## src/rtl/responder_memoria.sv

```systemverilog
// ---------------------------------------------------------------------------
// responder_memoria
//   Single-port word memory that answers processor requests after a fixed
//   wait. A request is latched in IDLE. The wait counter is then loaded with
//   LATENCY-1 for a load or 0 for a store, and the FSM walks through
//   IDLE -> WAIT -> RESP. The access itself takes place on the edge that
//   enters RESP, and RESP is the single cycle in which Ready is high.
//
// Parameters
//   LATENCY  read wait cycles, legal range 1..7
//   DEPTH    number of 16-bit words
//
// Ports
//   Clock    in   rising-edge clock
//   Resetn   in   asynchronous active-low reset
//   Req      in   one-cycle request strobe
//   Write    in   1 = store, 0 = load (sampled with Req)
//   ADDR     in   16-bit word address (sampled with Req)
//   WDATA    in   16-bit store data (sampled with Req)
//   DIN      out  registered load data; holds until the next load completes
//   Ready    out  one-cycle completion pulse
//   Busy     out  registered, high while a request is in flight
//   Err      out  out-of-range address pulse, coincident with Ready
//   Overrun  out  sticky: Req arrived while Busy
// ---------------------------------------------------------------------------
module responder_memoria #(
  parameter int unsigned LATENCY = 2,
  parameter int unsigned DEPTH   = 128
) (
  input  logic        Clock,
  input  logic        Resetn,
  input  logic        Req,
  input  logic        Write,
  input  logic [15:0] ADDR,
  input  logic [15:0] WDATA,
  output logic [15:0] DIN,
  output logic        Ready,
  output logic        Busy,
  output logic        Err,
  output logic        Overrun
);

  localparam int unsigned IDX_W    = $clog2(DEPTH);
  localparam logic [2:0]  CNT_LOAD = 3'(LATENCY - 1);

  typedef enum logic [1:0] {
    S_IDLE,
    S_WAIT,
    S_RESP
  } state_e;

  state_e      state_q, state_d;
  logic [2:0]  cnt_q, cnt_d;
  logic [15:0] addr_q, addr_d;
  logic [15:0] wdata_q, wdata_d;
  logic        write_q, write_d;
  logic [15:0] din_q, din_d;
  logic        busy_q, busy_d;
  logic        ready_q, ready_d;
  logic        err_q, err_d;
  logic        overrun_q, overrun_d;

  logic [15:0]      mem [DEPTH];
  logic [IDX_W-1:0] idx;
  logic             in_range;
  logic             done;    // this edge moves WAIT -> RESP
  logic             mem_we;

  assign idx      = addr_q[IDX_W-1:0];
  assign in_range = (32'(addr_q) < DEPTH);

  // NOTE: every signal written in this block gets a default first. Without
  // that, any path that skips an assignment would infer a latch.
  always_comb begin
    state_d   = state_q;
    cnt_d     = cnt_q;
    addr_d    = addr_q;
    wdata_d   = wdata_q;
    write_d   = write_q;
    din_d     = din_q;
    overrun_d = overrun_q;
    done      = 1'b0;

    case (state_q)
      S_IDLE: begin
        if (Req) begin
          addr_d  = ADDR;
          wdata_d = WDATA;
          write_d = Write;
          cnt_d   = Write ? 3'd0 : CNT_LOAD;
          state_d = S_WAIT;
        end
      end
      S_WAIT: begin
        if (cnt_q != 3'd0) begin
          cnt_d = cnt_q - 3'd1;
        end else begin
          done    = 1'b1;
          state_d = S_RESP;
        end
      end
      S_RESP:  state_d = S_IDLE;
      default: state_d = S_IDLE;
    endcase

    // busy_q is high in both WAIT and RESP, so a Req in the RESP cycle also
    // counts as an overrun. That Req is not latched because the FSM only
    // accepts requests in IDLE.
    if (Req && busy_q) overrun_d = 1'b1;

    // Only a completing load updates DIN. An out-of-range load returns zero.
    if (done && !write_q) din_d = in_range ? mem[idx] : 16'h0000;

    mem_we  = done && write_q && in_range;
    ready_d = done;
    err_d   = done && !in_range;
    busy_d  = (state_d != S_IDLE);
  end

  // NOTE: sequential state uses non-blocking assignments only, so every flop
  // samples the values from before the edge, whatever order the blocks run.
  always_ff @(posedge Clock or negedge Resetn) begin
    if (!Resetn) begin
      state_q   <= S_IDLE;
      cnt_q     <= 3'd0;
      addr_q    <= 16'h0000;
      wdata_q   <= 16'h0000;
      write_q   <= 1'b0;
      din_q     <= 16'h0000;
      busy_q    <= 1'b0;
      ready_q   <= 1'b0;
      err_q     <= 1'b0;
      overrun_q <= 1'b0;
    end else begin
      state_q   <= state_d;
      cnt_q     <= cnt_d;
      addr_q    <= addr_d;
      wdata_q   <= wdata_d;
      write_q   <= write_d;
      din_q     <= din_d;
      busy_q    <= busy_d;
      ready_q   <= ready_d;
      err_q     <= err_d;
      overrun_q <= overrun_d;
    end
  end

  // NOTE: the storage array is deliberately left out of reset. Its contents
  // must survive Resetn, and leaving it unreset lets it map onto RAM. A store
  // aborted by reset never writes, because reset has already pulled state_q
  // back to IDLE.
  always_ff @(posedge Clock) begin
    if (mem_we) mem[idx] <= wdata_q;
  end

  assign DIN     = din_q;
  assign Ready   = ready_q;
  assign Busy    = busy_q;
  assign Err     = err_q;
  assign Overrun = overrun_q;

endmodule

```

## config.mk

```make
export PLATFORM = ihp-sg13g2
export DESIGN_NAME = responder_memoria
export DESIGN_NICKNAME = d
export VERILOG_FILES = /design/src/rtl/responder_memoria.sv
export SDC_FILE = /design/constraint.sdc
export NUM_CORES = 2
export LEC_CHECK = 0
export BUFFER_PORTS_ARGS = -buffer_cell sg13g2_buf_2
export CAP_MARGIN = 10
export CORE_ASPECT_RATIO = 0.75
export CORE_MARGIN = 24
export CORE_UTILIZATION = 41
export CTS_CLUSTER_SIZE = 7
export DETAILED_ROUTE_END_ITERATION = 8
export HOLD_SLACK_MARGIN = 0.15
export PLACE_DENSITY = 0.69
export SETUP_SLACK_MARGIN = 0.4
export SLEW_MARGIN = 0
export SYNTH_ARGS = -nofsm -noshare
export SYNTH_HDL_FRONTEND = slang
export SYNTH_SLANG_ARGS = --single-unit
```

## constraint.sdc

```tcl
create_clock -name Clock -period 1.8 [get_ports Clock]
set_input_delay 0.27 -clock Clock [delete_from_list [all_inputs] [get_ports Clock]]
set_output_delay 0.27 -clock Clock [all_outputs]
set_load 0.005 [all_outputs]
```

==> results.json <==
{
  "required_ns": 2.09,
  "die_w_um": 825,
  "io_pins": 56,
  "die_area_um2": 520000,
  "cts.path.max_buffers": 4,
  "power.density_nw_per_um2": 649,
  "drv_fanout": 0,
  "dpl_cell_area_um2": 212000,
  "failed_checks": "negative setup slack",
  "grt_overflow": 0,
  "vias": 68900,
  "yosys_warnings": 1,
  "min_path_type": "register to register",
  "ys_top_cells_by_area": "dfrbpq_1 (56%), mux2_1 (24%), mux4_1 (3.6%)",
  "synth_cell_type_count": 35,
  "worstMarginPinSlew_ns": 0.776,
  "start_util_pct": 41.3,
  "layout-drive-gt1-share_pct": 18.1,
  "grt_pass1_vias": 73200,
  "final.setup.worst_slack_ns": -0.511,
  "dpl.hpwl_mm": 377,
  "cts_tree": "built",
  "finalNetCount": 10800,
  "antenna_found_initial": 5,
  "htree_levels": 6,
  "multi_input_area_um2": 67100,
  "outcome": "finished with violations",
  "ys_ff_latch": 2105,
  "nWellTaps": 0,
  "first_pass_iters": 5,
  "drt_wl_total_mm": 490,
  "ys.flop_type": "dfrbpq_1",
  "syn2layout_area_growth_pct": 27.2,
  "synth.avg_cell_area_um2": 26.0,
  "critPathLaunchType": "register",
  "root_buffer": "buf_16",
  "yosysTopAreaCell": "dfrbpq_1",
  "timing.fmax_mhz": 433,
  "top_usage_layer": "Metal2",
  "vdd_drop_max_mv": 17.9,
  "reg2reg_from": "addr_q[1]",
  "drv_cap": 0,
  "cp-end-kind": "register",
  "globalRoutemetal4Util_pct": 0.818,
  "core_area_um2": 449000,
  "regArea_um2": 103000,
  "path_clk_slew_ns": 0.02,
  "rsz0062_at_grt": "yes",
  "track_usage_pct": 11.7,
  "metal3_usage_pct": 21.5,
  "grt_max_degree": 9,
  "drtAntennaViolNets": 0,
  "clk_latency_ns": 0.45,
  "finClkSkew_ns": 0.0221,
  "layout_worst_path_cycle_share_pct": 128,
  "period_needed_ns": 2.31,
  "crit_fanout": 8,
  "p_leak_nw": 15500,
  "yosysSeqAreaShare_pct": 55.6,
  "crit_type": "register to register",
  "hp-start": "Overrun",
  "critPathArrivalTime_ns": 2.60,
  "syn_area_um2": 186000,
  "synthTopCellsByCount": "mux2_1 (2430), dfrbpq_1 (2105), a22oi_1 (335)",
  "grt_pass1_wl_mm": 675,
  "hold_viol": 0,
  "fin_hold_ws_ns": 0.283,
  "viasPerCell": 6.36,
  "final.fill_count": 22400,
  "cts.sinks": 2105,
  "setup.worst_path.start": "addr_q[1]",
  "place_congestion": 0.586,
  "rows": 153,
  "numCtsBuffers": 374,
  "maxSlewViolCount": 0,
  "wl_per_cell_um": 45.3,
  "postSynthCellCount": 7149,
  "io_buffers": 55,
  "final_area_um2": 236000,
  "grtUsagemetal2_pct": 23.9,
  "die_h_um": 631,
  "slew_headroom_pct": 69.1,
  "dr.first_iter.drc_count": 4684,
  "drcViolationCount": 0,
  "yosys.area.top_type_share_pct": 55.6,
  "setup_violations": 114,
  "synthMostInstantiatedCell": "mux2_1"
}
==> power by group <==
group	total (mW)	switching, mW	internal, mW
clock network	47.3	15.6	31.7
logic	41.1	23.1	18.0
registers	64.7	0.746	64.0
total	153	39.4	114
==> per-stage QoR <==
stage	power, mW	TNS (ns)	utilization (%)	setup slack [ns]	instances
6_report	153	-7.62	52.6	-0.511	10800
3_3_place_gp	102	-195.57	47.3	-0.638	10300
4_1_cts	151	-14.94	51.9	-0.419	10700
2_1_floorplan	83.3	0	-	0.339	9196
3_5_place_dp	102	-228.12	47.3	-0.682	10300
5_1_grt	156	-69.61	52.6	-0.545	10800
==> timing repair <==
action                     4_1_cts  5_1_grt
hold buffers                    34        0
pin swaps                      106      121
gates resized for setup        229      208
cloned                           0        0
hold endpoints to repair        39        0
setup endpoints to repair     2070     2069
setup buffers                   49       83
==> metal layers <==
metal | vias up | wire length, µm
Metal1 | 33400 | -
Metal2 | 33000 | 217000
Metal3 | 2285 | 243000
Metal4 | 223 | 21800
Metal5 | - | 7320
==> state kept, by name, indices dropped and copies added, names as in the netlist <==
register	cells
Overrun	1
Ready	1
Busy	1
DIN	16
wdata_q	16
cnt_q	3
mem	2048
state_q	1
write_q	1
addr_q	16
Err	1
==> cells by family (layout without fill, tap and decap cells) <==
kind of cell / Yosys count / after routing / share of synthesized area, %
muxes: 2607 / 2607 / 27.4
DFF: 2105 / 2105 / 55.6
AOI/OAI and AO/OA: 939 / 939 / 5.55
buffers and inverters: 881 / 2504 / 8.60
and+or+nand+nor: 616 / 616 / 2.91
other: 1 / 2050 / 0.00391
==> final timing paths <==
path / end / slack (ns) / cells after the start
min: Overrun / 0.28 / 1
max: DIN[0] / -0.51 / 13
max reg2reg: DIN[0] / -0.51 / 13
max in group asynchronous: cnt_q[0] / 1.07 / 3
min in group asynchronous: DIN[9] / 0.32 / 1
min reg2reg: Overrun / 0.28 / 1
==> critical path, stage by stage, from the launching register on <==
cell      delay, ns
dfrbpq_2       0.19
buf_8          0.09
buf_1          0.11
and2_2         0.13
buf_4          0.13
buf_8          0.11
a22oi_1        0.11
a21oi_1        0.09
o21ai_1        0.21
buf_2          0.15
nand4_1        0.47
nor4_2         0.20
buf_2          0.12
a22oi_1        0.05
==> cell type report <==
type,instances,area share [%]
inverter,18,0.0476
clock buffer,396,7.56
timing repair buffer,2089,14.0
tie,2048,6.29
antenna,2,0.00461
clock inverter,1,0.00307
multi-input combinational,4162,28.4
sequential,2105,43.7
==> cell usage in the layout (no fill, tap or decap), drive strengths merged, types with 4 or more instances in the layout <==
cell type / count
a21oi: 164
and4: 4
inv: 19
a21o: 32
and3: 9
a22oi: 335
and2: 50
tiehi: 2048
nor3: 22
mux4: 177
mux2: 2430
nand3: 27
dfrbpq: 2105
nand4: 18
nor2: 277
buf: 2451
dlygate4sd3: 34
a221oi: 196
nand2b: 25
or2: 12
nand3b: 4
nor2b: 14
nand2: 123
o21ai: 212
nor4: 28
(Power assumes the default switching activity.)
